File: src/rtl/cct_conditioner.sv
// Ambient-light CCT conditioner: polls the sensor, clamps and EMA-filters the
// returned colour temperature, and forwards only settled changes downstream.
module cct_conditioner #(
   parameter int unsigned CLK_FREQ       = 50_000_000,
   parameter int unsigned POLL_CYCLES    = 5_000_000,
   parameter int unsigned TIMEOUT_CYCLES = 1_000_000,
   parameter logic [15:0] CCT_MIN        = 16'd3000,
   parameter logic [15:0] CCT_MAX        = 16'd8000,
   parameter logic [15:0] CCT_DEFAULT    = 16'd6500,
   parameter int unsigned ALPHA_SHIFT    = 2,
   parameter logic [15:0] HYST           = 16'd100,
   parameter int unsigned SETTLE_CNT     = 3
) (
   input  logic        i_clk,
   input  logic        i_rst,
   input  logic        i_enable,
   output logic        o_read_req,
   input  logic        i_als_busy,
   input  logic [15:0] i_cct_in,
   input  logic        i_cct_in_valid,
   output logic [15:0] o_cct_out,
   output logic        o_cct_out_valid,
   input  logic        i_cct_out_ready,
   output logic        o_timeout_pulse
);

   // Counters are sized for the longer interval, never below one second of clocks.
   localparam int unsigned CNT_SPAN = (POLL_CYCLES > TIMEOUT_CYCLES) ? POLL_CYCLES : TIMEOUT_CYCLES;
   localparam int unsigned CNT_W    = $clog2(((CNT_SPAN > CLK_FREQ) ? CNT_SPAN : CLK_FREQ) + 1);
   localparam logic [CNT_W-1:0] POLL_LAST    = CNT_W'(POLL_CYCLES - 1);
   localparam logic [CNT_W-1:0] TIMEOUT_LAST = CNT_W'(TIMEOUT_CYCLES - 1);
   localparam logic [CNT_W-1:0] CNT_ONE      = CNT_W'(1);
   localparam int unsigned SET_W = $clog2(SETTLE_CNT + 1);
   localparam logic [SET_W-1:0] SETTLE_MAX = SET_W'(SETTLE_CNT);
   localparam logic [SET_W-1:0] SET_ONE    = SET_W'(1);

   typedef enum logic [2:0] {
      S_IDLE      = 3'd0,
      S_REQ       = 3'd1,
      S_WAIT_DATA = 3'd2,
      S_FILTER    = 3'd3,
      S_COMPARE   = 3'd4,
      S_OUTPUT    = 3'd5
   } state_t;

   function automatic logic [15:0] f_clamp(input logic [15:0] v);
      if (v < CCT_MIN) begin
         return CCT_MIN;
      end else if (v > CCT_MAX) begin
         return CCT_MAX;
      end else begin
         return v;
      end
   endfunction

   state_t             r_state;
   state_t             w_state_nxt;
   logic [CNT_W-1:0]   r_poll_cnt;
   logic [CNT_W-1:0]   r_wait_cnt;
   logic [15:0]        r_sample;
   logic [15:0]        r_filt;
   logic [15:0]        r_cct_out;
   logic               r_out_valid;
   logic               r_read_req;
   logic               r_timeout;
   logic               r_primed;
   logic               r_first;
   logic [SET_W-1:0]   r_settle;

   logic               w_fire_req;
   logic               w_take;
   logic               w_timeout;
   logic               w_commit;
   logic               w_release;
   logic signed [16:0] w_diff;
   logic signed [16:0] w_step;
   logic [15:0]        w_filt_ema;
   logic [15:0]        w_dist;
   logic               w_out_band;
   logic [SET_W-1:0]   w_settle_nxt;
   logic               w_commit_ok;

   // Arithmetic shift of the signed error gives floor rounding of the EMA step.
   assign w_diff       = $signed({1'b0, r_sample}) - $signed({1'b0, r_filt});
   assign w_step       = w_diff >>> ALPHA_SHIFT;
   assign w_filt_ema   = r_filt + 16'(w_step);
   assign w_dist       = (r_filt >= r_cct_out) ? (r_filt - r_cct_out) : (r_cct_out - r_filt);
   assign w_out_band   = (w_dist >= HYST);
   assign w_settle_nxt = w_out_band ? ((r_settle == SETTLE_MAX) ? SETTLE_MAX : (r_settle + SET_ONE))
                                    : {SET_W{1'b0}};
   assign w_commit_ok  = r_first | (w_settle_nxt == SETTLE_MAX);

   // State register.
   always_ff @(posedge i_clk) begin
      if (i_rst) begin
         r_state <= S_IDLE;
      end else begin
         r_state <= w_state_nxt;
      end
   end

   // Next-state decode and one-cycle control strobes.
   always_comb begin
      w_state_nxt = r_state;
      w_fire_req  = 1'b0;
      w_take      = 1'b0;
      w_timeout   = 1'b0;
      w_commit    = 1'b0;
      w_release   = 1'b0;
      case (r_state)
         S_IDLE: begin
            if (r_poll_cnt == POLL_LAST) begin
               w_state_nxt = S_REQ;
            end else begin
               w_state_nxt = S_IDLE;
            end
         end
         S_REQ: begin
            if (i_enable && !i_als_busy) begin
               w_fire_req  = 1'b1;
               w_state_nxt = S_WAIT_DATA;
            end else begin
               w_state_nxt = S_REQ;
            end
         end
         S_WAIT_DATA: begin
            if (i_cct_in_valid) begin
               w_take      = 1'b1;
               w_state_nxt = S_FILTER;
            end else if (r_wait_cnt == TIMEOUT_LAST) begin
               w_timeout   = 1'b1;
               w_state_nxt = S_IDLE;
            end else begin
               w_state_nxt = S_WAIT_DATA;
            end
         end
         S_FILTER: begin
            w_state_nxt = S_COMPARE;
         end
         S_COMPARE: begin
            if (w_commit_ok) begin
               w_commit    = 1'b1;
               w_state_nxt = S_OUTPUT;
            end else begin
               w_state_nxt = S_IDLE;
            end
         end
         S_OUTPUT: begin
            if (i_cct_out_ready) begin
               w_release   = 1'b1;
               w_state_nxt = S_IDLE;
            end else begin
               w_state_nxt = S_OUTPUT;
            end
         end
         default: begin
            w_state_nxt = S_IDLE;
         end
      endcase
   end

   // Poll and wait timers restart from zero on every entry to their state.
   always_ff @(posedge i_clk) begin
      if (i_rst) begin
         r_poll_cnt <= {CNT_W{1'b0}};
         r_wait_cnt <= {CNT_W{1'b0}};
      end else begin
         r_poll_cnt <= (r_state == S_IDLE)      ? (r_poll_cnt + CNT_ONE) : {CNT_W{1'b0}};
         r_wait_cnt <= (r_state == S_WAIT_DATA) ? (r_wait_cnt + CNT_ONE) : {CNT_W{1'b0}};
      end
   end

   // Sample capture, filter, settle tracking and the registered outputs.
   always_ff @(posedge i_clk) begin
      if (i_rst) begin
         r_sample    <= CCT_DEFAULT;
         r_filt      <= CCT_DEFAULT;
         r_cct_out   <= CCT_DEFAULT;
         r_out_valid <= 1'b0;
         r_read_req  <= 1'b0;
         r_timeout   <= 1'b0;
         r_primed    <= 1'b0;
         r_first     <= 1'b0;
         r_settle    <= {SET_W{1'b0}};
      end else begin
         r_read_req <= w_fire_req;
         r_timeout  <= w_timeout;
         if (w_take) begin
            r_sample <= f_clamp(i_cct_in);
         end
         if (r_state == S_FILTER) begin
            if (!r_primed) begin
               r_filt   <= r_sample;
               r_primed <= 1'b1;
               r_first  <= 1'b1;
            end else begin
               r_filt   <= w_filt_ema;
            end
         end
         if (r_state == S_COMPARE) begin
            r_first <= 1'b0;
            if (w_commit) begin
               r_cct_out   <= r_filt;
               r_out_valid <= 1'b1;
               r_settle    <= {SET_W{1'b0}};
            end else begin
               r_settle    <= w_settle_nxt;
            end
         end
         if (w_release) begin
            r_out_valid <= 1'b0;
         end
      end
   end

   assign o_read_req      = r_read_req;
   assign o_timeout_pulse = r_timeout;
   assign o_cct_out       = r_cct_out;
   assign o_cct_out_valid = r_out_valid;

endmodule

File: config.mk
export PLATFORM = asap7
export DESIGN_NAME = cct_conditioner
export DESIGN_NICKNAME = d
export VERILOG_FILES = /design/src/rtl/cct_conditioner.sv
export SDC_FILE = /design/constraint.sdc
export NUM_CORES = 1
export LEC_CHECK = 0
export ABC_AREA = 1
export BUFFER_PORTS_ARGS = -buffer_cell BUFx2_ASAP7_75t_R
export CORE_ASPECT_RATIO = 1.2
export CORE_MARGIN = 1.2
export CORE_UTILIZATION = 35
export CORNER = TC
export CTS_CLUSTER_DIAMETER = 10
export CTS_CLUSTER_SIZE = 40
export DETAILED_ROUTE_END_ITERATION = 8
export SLEW_MARGIN = 30
export SYNTH_ARGS = -nofsm -noshare
export SYNTH_HDL_FRONTEND = slang
export SYNTH_SLANG_ARGS = --single-unit
File: constraint.sdc
# times in ps, capacitances in fF
create_clock -name i_clk -period 600 [get_ports i_clk]
set_input_delay 30 -clock i_clk [delete_from_list [all_inputs] [get_ports i_clk]]
set_output_delay 30 -clock i_clk [all_outputs]
set_load 10 [all_outputs]
==> impl_metrics.ini, run 1 <==
[synthesis]
synth_nets = 1243
syn_inst = 1218
avgSynthCellArea_sq_um = 0.1128
yosysUniqueCellTypes = 42
synth_seq_cells = 107
seq_area_frac_synth = 0.2270
ys_warn_count = 1
netlist_area_sq_um = 137.4
async_flop_share = 0
synth-main-ff-cell = DFFHQNx1

[hold_path]
holdPathEnd = r_sample[8]$_SDFFE_PP1P_
min_path_cells = 4
hold_path.startpoint = i_cct_in[8]
hold_class = input pin to flip-flop

[clock_network]
clk_path_buf_depth = 2
clk_pin_slew_ps = 21
cts_tree = done
post_cts_resized = 0
numClockSinks = 107
post-cts-setup-buffer-count = 0
h-tree-depth = 3
hold_buffers = 4
clk-insertion-delay-late_ps = 59
cts-buffers-inserted = 9
clock-root-buffer = BUFx8

[die]
row_count = 79
die_w_um = 20.49
die-height_um = 24.11
io_pins = 41
dieArea_sq_um = 493.9
initial_core_util = 0.3572
core_area_sq_um = 384.7

[cells_and_area]
fin_nets = 1282
final_common_cell = NAND2x1
mostFrequentLayoutCells = NAND2x1 (180), INVx1 (160), NOR2x1 (151)
syn_to_final_growth_pct = 5.793
drive_gt1_frac = 0.2195
diodes = 0

[timing]
skew_ps = 4.476
slew_viol_final = 0
worst_slew_pin_slew_ps = 164.5
tns_ps = 0
max_freq_mhz = 1775
slew_headroom = 0.4858
finalHoldViolations = 0
holdWs_ps = 11.45
setup_viol = 0
period_share = 0.9389
fin_crit_ps = 563.3
rsz0062_at_grt = false

[route]
viasPerCell = 6.625
dr.pass1.iters = 3
avgRoutedWirePerCell_um = 1.867
remaining_drc_errors = 0
wl_um = 2651
route.m4.wl_um = 131
wl_m3_um = 1364
m2_length_um = 1115
top_layer = M5
vias = 9408
drtIter0Drc = 137
antenna_left = 0

[worst_setup_path]
required_ps = 644
r2r_cells = 20
r2r-start = r_filt[12]$_SDFFE_PP1P_
timing.critical_path.buf_inv = 4
slowest_delay_ps = 89
endpoint_kind = flip-flop
critPathSlowestCell = DFFHQNx1
path_max_fanout = 17
critPathMostFrequentCell = NOR2x1
critPathArrivalTime_ps = 608
start_kind = flip-flop
crit_family = simple AND/OR/NAND/NOR gates
rrSetupSlack_ps = 37
cp_cell_sequence = INVx6 -> NOR2x1 -> NOR2x1 -> NAND2x2 -> NOR2x1 -> INVx2 -> OAI21x1 -> INVx2 -> NAND2x1 -> NAND2x1 -> NAND2x1 -> NOR2x1 -> OAI21x1 -> NOR2x1 -> NAND2x1 -> OAI21x1 -> AOI21x1 -> BUFx3 -> NOR2x1 -> AOI21x1
critical_path_class = flip-flop to flip-flop
rr_endpoint = r_state[2]$_SDFF_PP0_

[global_routing]
overflow = 0
grt_pass1_vias = 8933
grt_pass1_wl_um = 4298
grt.total_usage = 0.06705
grt_max_degree = 29

[status]
status = finished clean

[pwr]
power_density_nw_per_um2 = 2549
peakVddDrop_mv = 1.237
p_leak_nw = 160.4

[placed_design]
port_buffers = 40
dp_hpwl_um = 2235
routabilityCongestion = 0.5680

[run]
cap_violations = 0
[synth_stat cells (14+ instances only)]
cell type	instances	area (sq um)
XOR2x2	31	4.972
AO21x1	74	6.474
NOR2x1	151	13.21
OAI21x1	76	8.865
AND3x1	57	4.986
AND2x2	40	3.499
OR3x1	16	1.400
BUFx6f	14	2.041
AOI21x1	101	11.78
NAND2x2	19	2.770
XNOR2x2	14	2.245
NAND2x1	180	15.75
INVx1	160	6.998
OA21x2	41	4.184
DFFHQNx1	107	31.20
[stage by stage]
stage               utilization  instance area [sq um]  power [mW]  std cells  setup slack (ps)
finish                   0.3779                  145.4      0.3706       1420             36.66
global placement         0.3697                  142.2      0.2301       1400             37.66
detailed placement       0.3697                  142.2      0.2301       1400             33.80
floorplan                     -                  137.4      0.2271       1218             74.86
global route             0.3779                  145.4      0.3811       1420             10.23
CTS                      0.3779                  145.4      0.3734       1420             36.72
[where the power goes]
group	total [mW]	internal [mW]	switching (mW)
combinational	0.0108	0.00402	0.00666
clock	0.149	0.0652	0.0838
sequential	0.211	0.210	0.000426
total	0.371	0.280	0.0909
[per-layer routing]
metal	global-route usage	up-vias
M7	0	-
M6	0	0
M5	0.01315	0
M4	0.01265	32
M3	0.1420	265
M2	0.1559	5108
M1	-	4003
[worst max-delay path by stage]
stage	start	endpoint	slack (ps)	cells after the start
4_1_cts	r_filt[12]$_SDFFE_PP1P_	r_state[2]$_SDFF_PP0_	37	20
6_report	r_filt[12]$_SDFFE_PP1P_	r_state[2]$_SDFF_PP0_	37	20
5_1_grt	r_filt[12]$_SDFFE_PP1P_	r_state[2]$_SDFF_PP0_	10	20
2_1_floorplan	r_filt[1]$_SDFFE_PP0P_	r_filt[14]$_SDFFE_PP0P_	75	20
3_3_place_gp	r_filt[12]$_SDFFE_PP1P_	r_state[0]$_SDFF_PP0_	38	20
3_5_place_dp	r_filt[12]$_SDFFE_PP1P_	r_state[0]$_SDFF_PP0_	34	20
[kinds of logic (layout without fill, tap and decap cells)]
| logic type | Yosys count | after routing | share of synthesized area |
|---|---|---|---|
| AND/OR/NAND/NOR | 522 | 522 | 0.3606 |
| AO/OA/AOI/OAI | 316 | 316 | 0.2514 |
| buffers and inverters | 221 | 265 | 0.1001 |
| flip-flops | 107 | 107 | 0.2270 |
| XOR/XNOR | 45 | 45 | 0.05251 |
| adder cells (fa/ha/maj) | 7 | 7 | 0.008275 |
[final cells by class]
type	count	area, sq um
Fill cell	1905	239.3
Multi-Input combinational cell	890	92.47
Sequential cell	107	31.20
Inverter	190	9.725
Tap cell	158	4.607
Timing Repair Buffer	59	4.520
Clock buffer	10	1.779
Clock inverter	6	1.094
[sequential cells by signal, indices dropped and copies added, names as in the netlist]
name             flops
r_poll_cnt          26
r_wait_cnt          26
o_cct_out           16
r_filt              16
r_sample            13
r_state              3
r_settle             2
o_cct_out_valid      1
o_read_req           1
o_timeout_pulse      1
r_first              1
r_primed             1
[tightest hold or removal path, cell delays in order]
cell	delay (ps)
BUFx2	15
BUFx2	20
OAI22x1	11
NAND2x1	8
No activity file was read; power rests on OpenSTA's default activity.
==> inputs of run 2 (changes only) <==
CORE_ASPECT_RATIO = default   (was 1.2)
==> impl_metrics.ini, run 2 (synthesized netlist as in run 1, its figures left out) <==
[placed_design]
port_buffers = 40
routabilityCongestion = 0.5792
place_area_sq_um = 142.2
dp_hpwl_um = 2288

[pwr]
power_density_nw_per_um2 = 2462
power_uw = 358.1
p_leak_nw = 160.9
peakVddDrop_mv = 1.277

[global_routing]
grt.total_usage = 0.06849
grt_max_degree = 28
grt_pass1_wl_um = 4402
grt_pass1_vias = 9061
overflow = 0

[timing]
slew_headroom = 0.5018
holdWs_ps = 5.478
slew_viol_final = 0
fin_crit_ps = 567.4
setup_viol = 0
rsz0062_at_grt = false
worst_slew_pin_slew_ps = 159.4
skew_ps = 8.246
period_share = 0.9456
tns_ps = 0
finalHoldViolations = 0
max_freq_mhz = 1763

[die]
die-height_um = 22.22
core_area_sq_um = 384.2
die_w_um = 22.22
dieArea_sq_um = 493.5
initial_core_util = 0.3577
row_count = 72
io_pins = 41

[clock_network]
clock-root-buffer = BUFx4
h-tree-depth = 3
post-cts-setup-buffer-count = 0
cts-buffers-inserted = 9
clk_pin_slew_ps = 38
clk-insertion-delay-late_ps = 73
clk_path_buf_depth = 2
numClockSinks = 107
cts_tree = done

[worst_setup_path]
critical_path_class = flip-flop to flip-flop
cp_cell_sequence = INVx6 -> NOR2x1 -> NOR2x1 -> NAND2x2 -> NOR2x1 -> INVx2 -> OAI21x1 -> INVx2 -> NAND2x1 -> BUFx3 -> NAND2x1 -> NAND2x1 -> NOR2x1 -> OAI21x1 -> NOR2x1 -> NAND2x1 -> OAI21x1 -> AOI21x1 -> BUFx3 -> NOR2x1 -> AOI21x1
path_max_fanout = 17
start_kind = flip-flop
endpoint_kind = flip-flop
slowest_delay_ps = 91
critPathArrivalTime_ps = 623
required_ps = 655
critPathMostFrequentCell = NOR2x1
critPathSlowestCell = DFFHQNx1

[cells_and_area]
fin_nets = 1293
final_common_cell = NAND2x1
top_regs = r_poll_cnt x26, r_wait_cnt x26
multi_input_area_sq_um = 92.47
fillCellCount = 1963
ff_latch_area_sq_um = 31.20
diodes = 0
drive_gt1_frac = 0.2262
syn_to_final_growth_pct = 5.824
mostFrequentLayoutCells = NAND2x1 (180), INVx1 (160), NOR2x1 (151)
design_area_sq_um = 145.4

[route]
avgRoutedWirePerCell_um = 1.910
remaining_drc_errors = 0
vias = 9649
drtIter0Drc = 124
dr.pass1.iters = 4
wl_um = 2707
viasPerCell = 6.809
antenna_left = 0

[status]
status = finished clean

[run]
cap_violations = 0

[hold_path]
hold_class = input pin to flip-flop
run 2: metrics by stage:
stage	worst slack, ps	utilization	std cells
after CTS	34.92	0.3785	1417
after global placement	47.90	0.3700	1390
after floorplan	74.86	-	1218
after global routing	7.596	0.3785	1417
final	32.63	0.3785	1417
after detailed placement	37.77	0.3700	1390
run 2: area by class of cell:
type,count,share of cell area
flip-flops and latches,107,0.2145
multi-input cells,890,0.6358
clock inverters,5,0.006817
repair buffers,70,0.03699
well taps,144,0.02887
inverters,190,0.06687
clock buffers,11,0.01013
run 2: where the power goes:
part | switching, mW | internal [mW]
logic | 0.00716 | 0.00483
registers | 0.000429 | 0.209
clock network | 0.0825 | 0.0536
total | 0.0900 | 0.268
run 2: worst paths after layout:
kind              cells past startpoint                           end                    startpoint  slack, ps
hold / removal                        3     r_sample[11]$_SDFFE_PP1P_                  i_cct_in[11]          5
setup reg to reg                     21         r_state[2]$_SDFF_PP0_       r_filt[12]$_SDFFE_PP1P_         33
hold reg to reg                       1  o_cct_out_valid$_SDFFE_PP0P_  o_cct_out_valid$_SDFFE_PP0P_         57
setup / recovery                     21         r_state[2]$_SDFF_PP0_       r_filt[12]$_SDFFE_PP1P_         33
run 2: worst max-delay path, delay by kind of cell, from the launching register on:
family	cells	cell delay, ps
flip-flops	1	91
buffers and inverters	5	131
AND/OR/NAND/NOR	11	235
AO/OA/AOI/OAI	5	86
run 2: repair_timing:
| action | 4_1_cts | 5_1_grt |
|---|---|---|
| hold buffers | 11 | 0 |
| gates resized for setup | 0 | 0 |
| hold endpoints to repair | 7 | 0 |
run 2: metal layers:
layer | wire length (um) | track usage | vias to the layer above
M1 | - | - | 4025
M7 | 0 | 0 | -
M4 | 172 | 0.01338 | 22
M6 | 0 | 0 | 0
M2 | 1224 | 0.1718 | 5295
M3 | 1273 | 0.1341 | 307
M5 | 37 | 0.01273 | 0
